**src/rtl/mult_div_ctrl.sv**
```systemverilog
// +-----------------------------------------------------------------------------
// | mult_div_ctrl : iterative signed MULT/DIV sequencer for the HI/LO unit.
// | Optional macro: MULTDIV_FAST_ZERO_EN (zero-operand early completion).
// | Revision: 1.0
// +-----------------------------------------------------------------------------
`default_nettype none

module mult_div_ctrl #(
  parameter int WIDTH = 32
) (
  input  logic             clk,
  input  logic             reset,
  input  logic             start,
  input  logic             op,
  input  logic [WIDTH-1:0] a_in,
  input  logic [WIDTH-1:0] b_in,
  output logic             busy,
  output logic             done,
  output logic             div0_excp,
  output logic [WIDTH-1:0] hi_out,
  output logic [WIDTH-1:0] lo_out
);

  localparam int CW = $clog2(WIDTH);
  localparam logic [CW-1:0] LAST_STEP = CW'(WIDTH - 1);

  localparam logic [2:0] S_IDLE = 3'd0;
  localparam logic [2:0] S_MULT = 3'd1;
  localparam logic [2:0] S_DIV  = 3'd2;
  localparam logic [2:0] S_FIX  = 3'd3;
  localparam logic [2:0] S_DONE = 3'd4;

  logic [2:0]         state;
  logic [CW-1:0]      cnt;
  logic [2*WIDTH-1:0] acc;
  logic [WIDTH-1:0]   mag_a;
  logic [WIDTH-1:0]   mag_b;
  logic               sign_a;
  logic               sign_b;
  logic               is_div;
  logic               div0;

  logic [WIDTH-1:0]   abs_a;
  logic [WIDTH-1:0]   abs_b;
  logic [WIDTH:0]     mul_sum;
  logic [WIDTH:0]     div_trial;
  logic [2*WIDTH-1:0] prod_fix;
  logic [WIDTH-1:0]   quo_fix;
  logic [WIDTH-1:0]   rem_fix;
  logic               fast_zero;

  // acc holds {partial product, multiplier} for MULT and {remainder, dividend/quotient} for DIV
  always_comb begin
    abs_a     = a_in[WIDTH-1] ? -a_in : a_in;
    abs_b     = b_in[WIDTH-1] ? -b_in : b_in;
    mul_sum   = {1'b0, acc[2*WIDTH-1:WIDTH]} + (acc[0] ? {1'b0, mag_a} : '0);
    div_trial = acc[2*WIDTH-1:WIDTH-1] - {1'b0, mag_b};
    prod_fix  = (sign_a ^ sign_b) ? -acc : acc;
    quo_fix   = (sign_a ^ sign_b) ? -acc[WIDTH-1:0] : acc[WIDTH-1:0];
    rem_fix   = sign_a ? -acc[2*WIDTH-1:WIDTH] : acc[2*WIDTH-1:WIDTH];
  end

`ifdef MULTDIV_FAST_ZERO_EN
  assign fast_zero = op ? (a_in == '0) : ((a_in == '0) || (b_in == '0));
`else
  assign fast_zero = 1'b0;
`endif

  always_ff @(posedge clk or negedge reset) begin
    if (!reset) begin
      state  <= S_IDLE;
      cnt    <= '0;
      acc    <= '0;
      mag_a  <= '0;
      mag_b  <= '0;
      sign_a <= 1'b0;
      sign_b <= 1'b0;
      is_div <= 1'b0;
      div0   <= 1'b0;
      hi_out <= '0;
      lo_out <= '0;
    end else begin
      case (state)
        S_IDLE: begin
          if (start) begin
            sign_a <= a_in[WIDTH-1];
            sign_b <= b_in[WIDTH-1];
            mag_a  <= abs_a;
            mag_b  <= abs_b;
            is_div <= op;
            cnt    <= '0;
            // divide-by-zero wins over the fast-zero shortcut
            if (op && (b_in == '0)) begin
              div0  <= 1'b1;
              state <= S_DONE;
            end else if (fast_zero) begin
              hi_out <= '0;
              lo_out <= '0;
              state  <= S_DONE;
            end else begin
              acc   <= op ? {{WIDTH{1'b0}}, abs_a} : {{WIDTH{1'b0}}, abs_b};
              state <= op ? S_DIV : S_MULT;
            end
          end
        end
        S_MULT: begin
          acc <= {mul_sum, acc[WIDTH-1:1]};
          cnt <= cnt + 1'b1;
          if (cnt == LAST_STEP) state <= S_FIX;
        end
        S_DIV: begin
          if (!div_trial[WIDTH]) acc <= {div_trial[WIDTH-1:0], acc[WIDTH-2:0], 1'b1};
          else                   acc <= {acc[2*WIDTH-2:0], 1'b0};
          cnt <= cnt + 1'b1;
          if (cnt == LAST_STEP) state <= S_FIX;
        end
        S_FIX: begin
          if (is_div) begin
            hi_out <= rem_fix;
            lo_out <= quo_fix;
          end else begin
            hi_out <= prod_fix[2*WIDTH-1:WIDTH];
            lo_out <= prod_fix[WIDTH-1:0];
          end
          state <= S_DONE;
        end
        S_DONE: begin
          div0  <= 1'b0;
          state <= S_IDLE;
        end
        default: state <= S_IDLE;
      endcase
    end
  end

  assign busy      = (state != S_IDLE);
  assign done      = (state == S_DONE);
  assign div0_excp = (state == S_DONE) && div0;

endmodule

`default_nettype wire

```
**config.mk**
```make
export PLATFORM = ihp-sg13g2
export DESIGN_NAME = mult_div_ctrl
export DESIGN_NICKNAME = d
export VERILOG_FILES = /design/src/rtl/mult_div_ctrl.sv
export SDC_FILE = /design/constraint.sdc
export NUM_CORES = 1
export LEC_CHECK = 0
export ABC_CLOCK_PERIOD_IN_PS = 6600
export BUFFER_PORTS_ARGS = -buffer_cell sg13g2_buf_2
export CAP_MARGIN = 0
export CORE_MARGIN = 30
export CORE_UTILIZATION = 68
export CTS_BUF_LIST = sg13g2_buf_8
export CTS_CLUSTER_SIZE = 5
export DETAILED_ROUTE_END_ITERATION = 6
export PLACE_DENSITY = 0.95
export SYNTH_ARGS = -nofsm -noshare
export SYNTH_HDL_FRONTEND = slang
export SYNTH_SLANG_ARGS = --single-unit
export TNS_END_PERCENT = 20
```
**constraint.sdc**
```tcl
create_clock -name clk -period 6.6 [get_ports clk]
set_clock_uncertainty 0.05 [all_clocks]
set_input_delay 0.33 -clock clk [delete_from_list [all_inputs] [get_ports clk]]
set_output_delay 0.33 -clock clk [all_outputs]
set_load 0.02 [all_outputs]
```
==> flow_summary.json, run 1 <==
{
  "setup_viol": 0,
  "cts_setup_buffers": 0,
  "maxSlewViolCount": 0,
  "syn_to_final_growth_pct": 5.53,
  "r2r_end": "acc[62]",
  "slew_headroom": 0.719,
  "grt_pass1_wl_mm": 105,
  "whs_path_depth": 2,
  "hold_end": "div0",
  "worst_slew_pin_slew_ns": 0.704,
  "start_util": 0.688,
  "reg2reg_from": "acc[0]",
  "p_per_area_nw_per_um2": 262,
  "synth_top_area_frac": 0.347,
  "dp_hpwl_mm": 54.6,
  "worstSetupPathType": "input port to flip-flop",
  "clock-sinks": 204,
  "grt_max_degree": 9,
  "ctsResizeCount": 0,
  "clock_path_buffers": 3,
  "synth-seq-cells": 204,
  "tap_cells": 0,
  "ys_warn_count": 1,
  "switching_share": 0.415,
  "clock_power_share": 0.127,
  "path_common_cell": "buf_1",
  "antenna_found_initial": 0,
  "first_pass_iters": 5,
  "r2r_setup_slack_ns": 2.81,
  "drive_gt1_frac": 0.0887,
  "crit_required_ns": 6.70,
  "synth_area_leader_cell": "dfrbpq_1",
  "ctsHoldBuffers": 0,
  "drv_fanout": 0,
  "finalWirelength_mm": 69.5,
  "fp.coreArea_sq_um": 41900,
  "cts_root_buf": "buf_8",
  "crit_family": "simple AND/OR/NAND/NOR gates",
  "hold_class": "input port to flip-flop",
  "ys_seq_area_frac": 0.347,
  "status": "finished, final reports clean",
  "min_period_over_period": 0.575,
  "endpoint_kind": "flip-flop",
  "ios": 135,
  "synth.distinct_cells": 32,
  "ir_drop_uv": 6410,
  "io_buffer_count": 134,
  "vias": 16300,
  "r2r_cells": 20,
  "path_cells": "buf_2 -> nor4_2 -> nand4_1 -> nor4_2 -> nand3_1 -> nor4_2 -> nand3_1 -> nor4_2 -> nor2b_1 -> nand4_1 -> o21ai_1 -> buf_1 -> buf_1 -> buf_1 -> buf_1 -> buf_1 -> a22oi_1 -> o21ai_1",
  "crit_fanout": 8,
  "rsz0062_at_grt": "no",
  "fp.dieArea_sq_um": 70700,
  "cts_max_level": 3,
  "synth_area_leaders": "dfrbpq_1 35%, o21ai_1 9.7%, xnor2_1 9.6%",
  "cpPeakStageDelay_ns": 0.40,
  "synth.avg_cell_area_sq_um": 13.4,
  "syn-cell-area_sq_um": 28800,
  "power_frac_seq": 0.372,
  "fp.dieW_um": 266,
  "start_kind": "input port",
  "worst-path-buf-inv": 6,
  "via_per_inst": 7.23,
  "routedWlPerCell_um": 30.8,
  "cts.clk_slew.worst_paths_ns": 0.03,
  "grt_pass1_vias": 15000,
  "route.antenna.remaining_nets": 0,
  "overflow": 0,
  "cpMaxStageDelayCell": "nand3_1",
  "tns_ns": 0,
  "power_leakage_uw": 0.939,
  "internal-power_uw": 4670,
  "fin_nets": 2318,
  "max-cap-violations": 0,
  "power_uw": 7980,
  "clkLatencyLatePin_ns": 0.30,
  "switchingPower_uw": 3310,
  "detail_route.iter0.violations": 1684,
  "arrival_ns": 3.90,
  "globalplace.congestion": 0.564,
  "synth-main-ff-cell": "dfrbpq_1",
  "route.detailed.drc": 0,
  "finalHoldViolations": 0,
  "synth_nets": 2224,
  "synthCells": 2156,
  "cts_buffers": 50,
  "hold_start": "start",
  "fmax_mhz": 263,
  "pwr-share-comb": 0.501,
  "grt.total_usage": 0.127,
  "diodes": 0,
  "fin_crit_ns": 3.80,
  "die_h_um": 266,
  "core.rowCount": 54,
  "cts_tree": "done"
}
[sequential cells by signal, summed over array words and instances, names as in the netlist]
signal / count
acc: 64
cnt: 5
div0: 1
hi_out: 32
is_div: 1
lo_out: 32
mag_a: 32
mag_b: 32
sign_a: 1
sign_b: 1
state: 3
[synthesized netlist by cell type (all sizes together) (35+ instances only)]
library cell and n:
nor2 134, xnor2 190, a22oi 83, dfrbpq 204
nor2b 43, buf 288, nor3 49, xor2 53
mux2 35, a21oi 116, o21ai 308, nand3 40
a221oi 39, inv 101, nand2 274
[power by group through the flow]
stage / Combinational (uW) / Clock [uW] / Sequential, uW
after floorplan: 3180 / 0 / 2720
after global placement: 3660 / 0 / 2930
after detailed placement: 3840 / 0 / 2960
after CTS: 3900 / 1000 / 2960
after global routing: 4340 / 1050 / 3020
final: 4000 / 1010 / 2970
[stage by stage]
step	utilization	worst slack, ns	hold WS [ns]	instances	area (sq um)
6_report	0.726	2.80	0.205	2256	30400
5_1_grt	0.726	2.55	0.173	2256	30400
4_1_cts	0.726	2.96	0.184	2256	30400
3_5_place_dp	0.693	2.69	0.225	2198	29100
3_3_place_gp	0.693	2.94	0.223	2198	29100
2_1_floorplan	-	3.74	0.221	2156	28800
[worst register-to-register path, delay by kind of cell (launching register included)]
family                 cells  stage delay [ns]
flip-flops                 1             0.29
AO/OA/AOI/OAI              7             1.32
AND/OR/NAND/NOR            5             0.65
XOR/XNOR                   2             0.29
buffers and inverters      6             1.06
[per-layer routing]
| metal | routed length (um) | vias up | global-route usage |
|---|---|---|---|
| Metal1 | - | 7562 | - |
| Metal5 | 548 | - | 0.00138 |
| Metal3 | 30600 | 1277 | 0.197 |
| Metal2 | 30400 | 7430 | 0.306 |
| Metal4 | 8020 | 53 | 0.0164 |
[kinds of logic (layout without fill, tap and decap cells)]
family | Yosys count | count (layout) | share of synthesized area
AND/OR/NAND/NOR | 724 | 724 | 0.216
AO/OA/AOI/OAI | 561 | 561 | 0.191
buffers and inverters | 389 | 489 | 0.102
XOR/XNOR | 243 | 243 | 0.122
flip-flops | 204 | 204 | 0.347
multiplexers | 35 | 35 | 0.0220
[worst max path at each step]
| stage | cells past startpoint | end | start |
|---|---|---|---|
| floorplan | 21 | acc[29] | a_in[0] |
| global placement | 18 | acc[39] | b_in[0] |
| detailed placement | 18 | acc[33] | b_in[0] |
| CTS | 18 | acc[33] | b_in[0] |
| global route | 18 | acc[36] | b_in[0] |
| finish | 18 | acc[33] | b_in[0] |
[final cells by class]
class                      instances  area [sq um]
clock buffer                      57          1340
inverter                         101           550
sequential                       204          9990
fill                            1785         11500
timing repair buffer             330          2640
clock inverter                     1          5.44
multi-input combinational       1563         15900
[layout by cell type, fill, tap and decap left out, drive strengths merged]
cell type  instances
a22oi             83
a21o              15
mux2              35
a21oi            116
nand4             29
nor4              27
nand3b             6
o21ai            308
and4               2
xnor2            190
or4               12
nor2b             43
inv              102
dfrbpq           204
and2              27
nor3              49
nand3             40
nor2             134
nand2b            29
or3               21
and3              11
a221oi            39
or2               20
xor2              53
buf              387
nand2            274
(Power assumes the default switching activity.)
==> inputs of run 2 (changes only) <==
--- a/config.mk
+++ b/config.mk
@@ -5,11 +5,12 @@
 export SDC_FILE = /design/constraint.sdc
 export NUM_CORES = 1
 export LEC_CHECK = 0
-export ABC_CLOCK_PERIOD_IN_PS = 6600
+export ABC_AREA = 1
+export ABC_CLOCK_PERIOD_IN_PS = 3900
 export BUFFER_PORTS_ARGS = -buffer_cell sg13g2_buf_2
 export CAP_MARGIN = 0
 export CORE_MARGIN = 30
-export CORE_UTILIZATION = 68
+export CORE_UTILIZATION = 62
 export CTS_BUF_LIST = sg13g2_buf_8
 export CTS_CLUSTER_SIZE = 5
 export DETAILED_ROUTE_END_ITERATION = 6
==> constraint.sdc (replaced) <==
create_clock -name clk -period 3.9 [get_ports clk]
set_clock_uncertainty 0.05 [all_clocks]
set_input_delay 0.195 -clock clk [delete_from_list [all_inputs] [get_ports clk]]
set_output_delay 0.195 -clock clk [all_outputs]
set_load 0.02 [all_outputs]
==> run 2 against run 1 <==
  * The flow now finishes with violations (setup timing)
  * Clock-buffer cell count is the same
  * Critical path depth grew 25
  * Final cell count grew 3.9%
  * Largest power group unchanged
==> flow_summary.json, run 2 <==
{
  "status": "complete, but fails checks",
  "violations": "setup timing",
  "via_per_inst": 6.66,
  "tap_cells": 0,
  "holdWs_ns": 0.0480,
  "routedWlPerCell_um": 28.6,
  "grt_max_degree": 9,
  "start_util": 0.628,
  "most-common-layout-cells": "300 x nand2_1, 261 x nor2_1, 222 x buf_1",
  "cpPeakStageDelay_ns": 0.24,
  "grt_pass1_wl_mm": 93.9,
  "synth_common_cells": "307 x nand2_1, 267 x nor2_1, 204 x a21oi_1, 204 x dfrbpq_1, 191 x inv_1",
  "synth_area_leaders": "dfrbpq_1 38%, nand2_1 8.5%, nor2_1 7.4%",
  "crit_required_ns": 4.01,
  "hold_start": "start",
  "min_period_over_period": 1.05,
  "setup_ws_ns": -0.202,
  "reg2reg_from": "acc[0]",
  "vias": 15600,
  "setup_viol": 28,
  "pre_cts_ws_ns": -0.152,
  "globalplace.congestion": 0.547,
  "r2r_setup_slack_ns": -0.20,
  "io_buffer_count": 134,
  "path_common_cell": "buf_1",
  "synthCells": 2030,
  "p_per_area_nw_per_um2": 441,
  "finalWirelength_mm": 67.0,
  "max-cap-violations": 0,
  "cpMaxStageDelayCell": "nand3b_1",
  "crit_family": "buffers and inverters",
  "cts_buffers": 50,
  "synth-simple-area-share": 0.284,
  "syn_to_final_growth_pct": 12.5,
  "core.rowCount": 54,
  "ys_seq_area_frac": 0.379,
  "nFillCells": 1756,
  "synth-main-ff-cell": "dfrbpq_1",
  "synth.avg_cell_area_sq_um": 13.0,
  "crit_fanout": 7,
  "synth_comb_area_leader": "simple AND/OR/NAND/NOR gates",
  "fp.coreArea_sq_um": 41900,
  "layout_commonest_cell": "nand2_1",
  "drive_gt1_frac": 0.136,
  "synth_most_common_cell": "nand2_1",
  "arrival_ns": 4.21,
  "hold_class": "input port to flip-flop",
  "die_h_um": 266,
  "power_leakage_uw": 1.00,
  "worst_slew_pin_slew_ns": 0.641,
  "synth-compound-area-share": 0.145,
  "slew_headroom": 0.744,
  "multi_input_area_sq_um": 13800,
  "fin_crit_ns": 4.10,
  "grt.total_usage": 0.114,
  "top_register": "acc",
  "drv_fanout": 0,
  "route.detailed.drc": 0,
  "fmax_mhz": 244,
  "ys_warn_count": 1,
  "synth_area_leader_cell": "dfrbpq_1",
  "largest_reg_flops": 64,
  "route.antenna.remaining_nets": 0,
  "clock_path_buffers": 3,
  "finalHoldViolations": 0,
  "first_pass_iters": 5,
  "ir_drop_uv": 7600,
  "fin_nets": 2405,
  "cts.clk_slew.worst_paths_ns": 0.03,
  "overflow": 0,
  "start_kind": "flip-flop",
  "grt_pass1_vias": 13900,
  "synth_top_area_frac": 0.379,
  "synth-seq-cells": 204,
  "clock-sinks": 204,
  "fp.dieW_um": 266,
  "antenna_found_initial": 0,
  "fp.dieArea_sq_um": 70800,
  "maxSlewViolCount": 0,
  "worst-path-buf-inv": 33,
  "dp_hpwl_mm": 49.6,
  "cts_tree": "done",
  "syn-cell-area_sq_um": 26300,
  "seqCellArea_sq_um": 10000,
  "synth_nets": 2098,
  "crit_path_start": "acc[0]",
  "synthMuxAreaShare": 0.0117,
  "synth.distinct_cells": 36,
  "diodes": 0,
  "rsz0062_at_grt": "yes",
  "endpoint_kind": "flip-flop",
  "detail_route.iter0.violations": 1575,
  "ios": 135,
  "cts_max_level": 3,
  "yosys.area_share.xor_xnor": 0.0810,
  "clkLatencyLatePin_ns": 0.29,
  "worstSetupPathType": "flip-flop to flip-flop",
  "cts_root_buf": "buf_8"
}
[run 2: changes by cell type after synthesis, moves of 33 or more]
cell	previous run	this run
nand2_1	274	307
a221oi_1	39	2
inv_1	101	191
xnor2_1	190	108
buf_1	225	66
nor2_2	0	33
nor2_1	134	267
nand3_1	40	127
a21oi_1	116	204
a22oi_1	83	40
o21ai_1	308	151
[run 2: final timing paths]
| kind | depth (start not counted) | endpoint |
|---|---|---|
| max | 43 | lo_out[13] |
| min | 2 | cnt[4] |
| max reg2reg | 43 | lo_out[13] |
| min reg2reg | 1 | cnt[3] |
| max in group asynchronous | 6 | hi_out[29] |
| min in group asynchronous | 1 | state[2] |
[run 2: stage by stage]
stage	utilization	instances	TNS (ns)	cell area [sq um]	power, uW
finish	0.707	2343	-1.55	29600	13100
global route	0.707	2343	-17.53	29600	13800
CTS	0.685	2250	-0.0143	28700	12500
detailed placement	0.653	2192	-5.54	27400	10800
global placement	0.653	2192	0	27400	10500
floorplan	-	2030	0	26300	9320
[run 2: timing repair]
action,in CTS,in global routing
hold buffers,0,0
setup endpoints to repair,3,91
pin swaps,0,28
hold endpoints to repair,0,0
setup buffers,0,93
resized for setup,1,51
[run 2: cells by family after synthesis]
kind of cell    Yosys count
simple gates            911
xor+xnor                147
compound gates          407
mux                      17
buf+inv                 344
flops                   204
[run 2: layout make-up]
class / instances / area share
clock buffers: 57 / 0.0454
inverters: 219 / 0.0432
repair buffers: 380 / 0.107
multi-input cells: 1482 / 0.467
flip-flops and latches: 204 / 0.337
clock inverters: 1 / 0.000184
[run 2: power by group]
part           total, uW  switching, uW  internal, uW
sequential          4860            572          4290
combinational       6510           4090          2420
clock               1710            643          1070
total              13100           5310          7770
[run 2: metal layers]
layer | wire (um) | up-vias | global-route usage
Metal5 | 246 | - | 0.000345
Metal4 | 8410 | 26 | 0.0145
Metal3 | 28400 | 1207 | 0.179
Metal2 | 29900 | 7005 | 0.271
Metal1 | - | 7364 | -
==> inputs of run 3 (changes only) <==
--- a/config.mk
+++ b/config.mk
@@ -15,6 +15,7 @@
 export CTS_CLUSTER_SIZE = 5
 export DETAILED_ROUTE_END_ITERATION = 6
 export PLACE_DENSITY = 0.95
+export SETUP_SLACK_MARGIN = 0.05
 export SYNTH_ARGS = -nofsm -noshare
 export SYNTH_HDL_FRONTEND = slang
 export SYNTH_SLANG_ARGS = --single-unit
==> run 3 against run 2 <==
  * Clock power hardly changed
  * The run still ends with setup timing unresolved
  * Cell area is 0.88% higher
  * Via count is 1.3% higher
==> flow_summary.json, run 3 (synthesis results as in run 2) <==
{
  "status": "complete, but fails checks",
  "violations": "setup timing",
  "clock_path_buffers": 3,
  "hold_class": "input port to flip-flop",
  "arrival_ns": 4.32,
  "ctsHoldBuffers": 0,
  "crit_path_start": "acc[0]",
  "first_pass_iters": 5,
  "ios": 135,
  "routedWlPerCell_um": 29.1,
  "grt_pass1_vias": 13900,
  "cts_max_level": 3,
  "cpMaxStageDelayCell": "nand3b_1",
  "detail_route.iter0.violations": 1557,
  "min_period_over_period": 1.08,
  "syn_to_final_growth_pct": 13.5,
  "nFillCells": 1731,
  "core.rowCount": 54,
  "route.detailed.drc": 0,
  "grt_max_degree": 9,
  "most-common-layout-cells": "295 x nand2_1, 259 x nor2_1, 239 x buf_1",
  "dp_hpwl_mm": 49.6,
  "route.antenna.remaining_nets": 0,
  "power_uw": 13200,
  "r2r_cells": 32,
  "finalHoldViolations": 0,
  "endpoint": "hi_out[29]",
  "tap_cells": 0,
  "ir_drop_uv": 9040,
  "fp.coreArea_sq_um": 41900,
  "drv_fanout": 0,
  "power_leakage_uw": 0.996,
  "worst_slew_pin_slew_ns": 0.640,
  "cts_root_buf": "buf_8",
  "clock-sinks": 204,
  "crit_fanout": 7,
  "vias": 15800,
  "path_common_cell": "nor2_2",
  "setup_viol": 75,
  "worstSetupPathType": "flip-flop to flip-flop",
  "grt.total_usage": 0.114,
  "max-cap-violations": 0,
  "diodes": 0,
  "crit_required_ns": 4.01,
  "final_util": 0.713,
  "finalWirelength_mm": 68.7,
  "setup_ws_ns": -0.306,
  "clkLatencyLatePin_ns": 0.29,
  "start_kind": "flip-flop",
  "top_register": "acc",
  "r2r_end": "hi_out[29]",
  "fin_nets": 2424,
  "fp.dieArea_sq_um": 70800,
  "cpPeakStageDelay_ns": 0.27,
  "fin_crit_ns": 4.21,
  "drive_gt1_frac": 0.143,
  "fmax_mhz": 238,
  "start_util": 0.628,
  "maxSlewViolCount": 0,
  "p_per_area_nw_per_um2": 442,
  "die_h_um": 266,
  "r2r_setup_slack_ns": -0.31,
  "reg2reg_from": "acc[0]",
  "via_per_inst": 6.69,
  "multi_input_area_sq_um": 13900,
  "endpoint_kind": "flip-flop",
  "cts.clk_slew.worst_paths_ns": 0.03,
  "rsz0062_at_grt": "yes",
  "cts_buffers": 50,
  "pre_cts_ws_ns": -0.152,
  "antenna_found_initial": 0,
  "layout_commonest_cell": "nand2_1",
  "io_buffer_count": 134,
  "grt_pass1_wl_mm": 93.9,
  "fp.dieW_um": 266,
  "overflow": 0,
  "globalplace.congestion": 0.547,
  "slew_headroom": 0.745,
  "cts_tree": "done",
  "hold_start": "start",
  "seqCellArea_sq_um": 10000,
  "largest_reg_flops": 64
}
[run 3: cell count changes in the layout (fill, tap and decap cells not counted), sizes merged]
cell and delta:
buf +19
[run 3: through the flow]
stage | std cells | hold WS, ns | TNS (ns) | instance area [sq um]
finish | 2362 | 0.0424 | -6.41 | 29900
global placement | 2192 | 0.229 | 0 | 27400
floorplan | 2030 | 0.211 | 0 | 26300
global route | 2362 | 0.0110 | -25.12 | 29900
CTS | 2251 | 0.0192 | 0 | 28700
detailed placement | 2192 | 0.232 | -5.54 | 27400
[run 3: metal layers]
metal | vias up | part of all wire | routed length, um | GRT usage
Metal4 | 33 | 0.14 | 9710 | 0.0145
Metal1 | 7391 | - | - | -
Metal5 | - | 0.0044 | 303 | 0.000345
Metal2 | 7041 | 0.44 | 30100 | 0.271
Metal3 | 1347 | 0.42 | 28600 | 0.179
[run 3: power breakdown]
part	total [uW]	switching [uW]	internal (uW)
clock	1720	647	1070
combinational	6640	4150	2490
sequential	4860	574	4290
[run 3: worst min-delay path by stage]
stage / end / slack, ns / cells past startpoint
after global placement: cnt[3] / 0.23 / 1
final: cnt[4] / 0.04 / 2
after global routing: cnt[4] / 0.01 / 2
after floorplan: cnt[3] / 0.21 / 1
after CTS: cnt[4] / 0.02 / 2
after detailed placement: cnt[3] / 0.23 / 1
[run 3: layout make-up]
| cell class | instances | area share |
|---|---|---|
| flip-flops and latches | 204 | 0.334 |
| clock inverters | 1 | 0.000182 |
| multi-input cells | 1482 | 0.463 |
| clock buffers | 57 | 0.0450 |
| inverters | 219 | 0.0436 |
| repair buffers | 399 | 0.114 |
[run 3: timing repair]
action	4_1_cts	5_1_grt
setup buffers	1	113
setup endpoints to repair	3	92
pin swaps	0	42
gates resized for setup	1	75
[run 3: critical path: cells and delay by family (launching register included)]
family                 cells  cell delay (ns)
AO/OA/AOI/OAI              4             0.42
XOR/XNOR                   1             0.12
buffers and inverters      5             0.33
flip-flops                 1             0.22
AND/OR/NAND/NOR           22             2.93
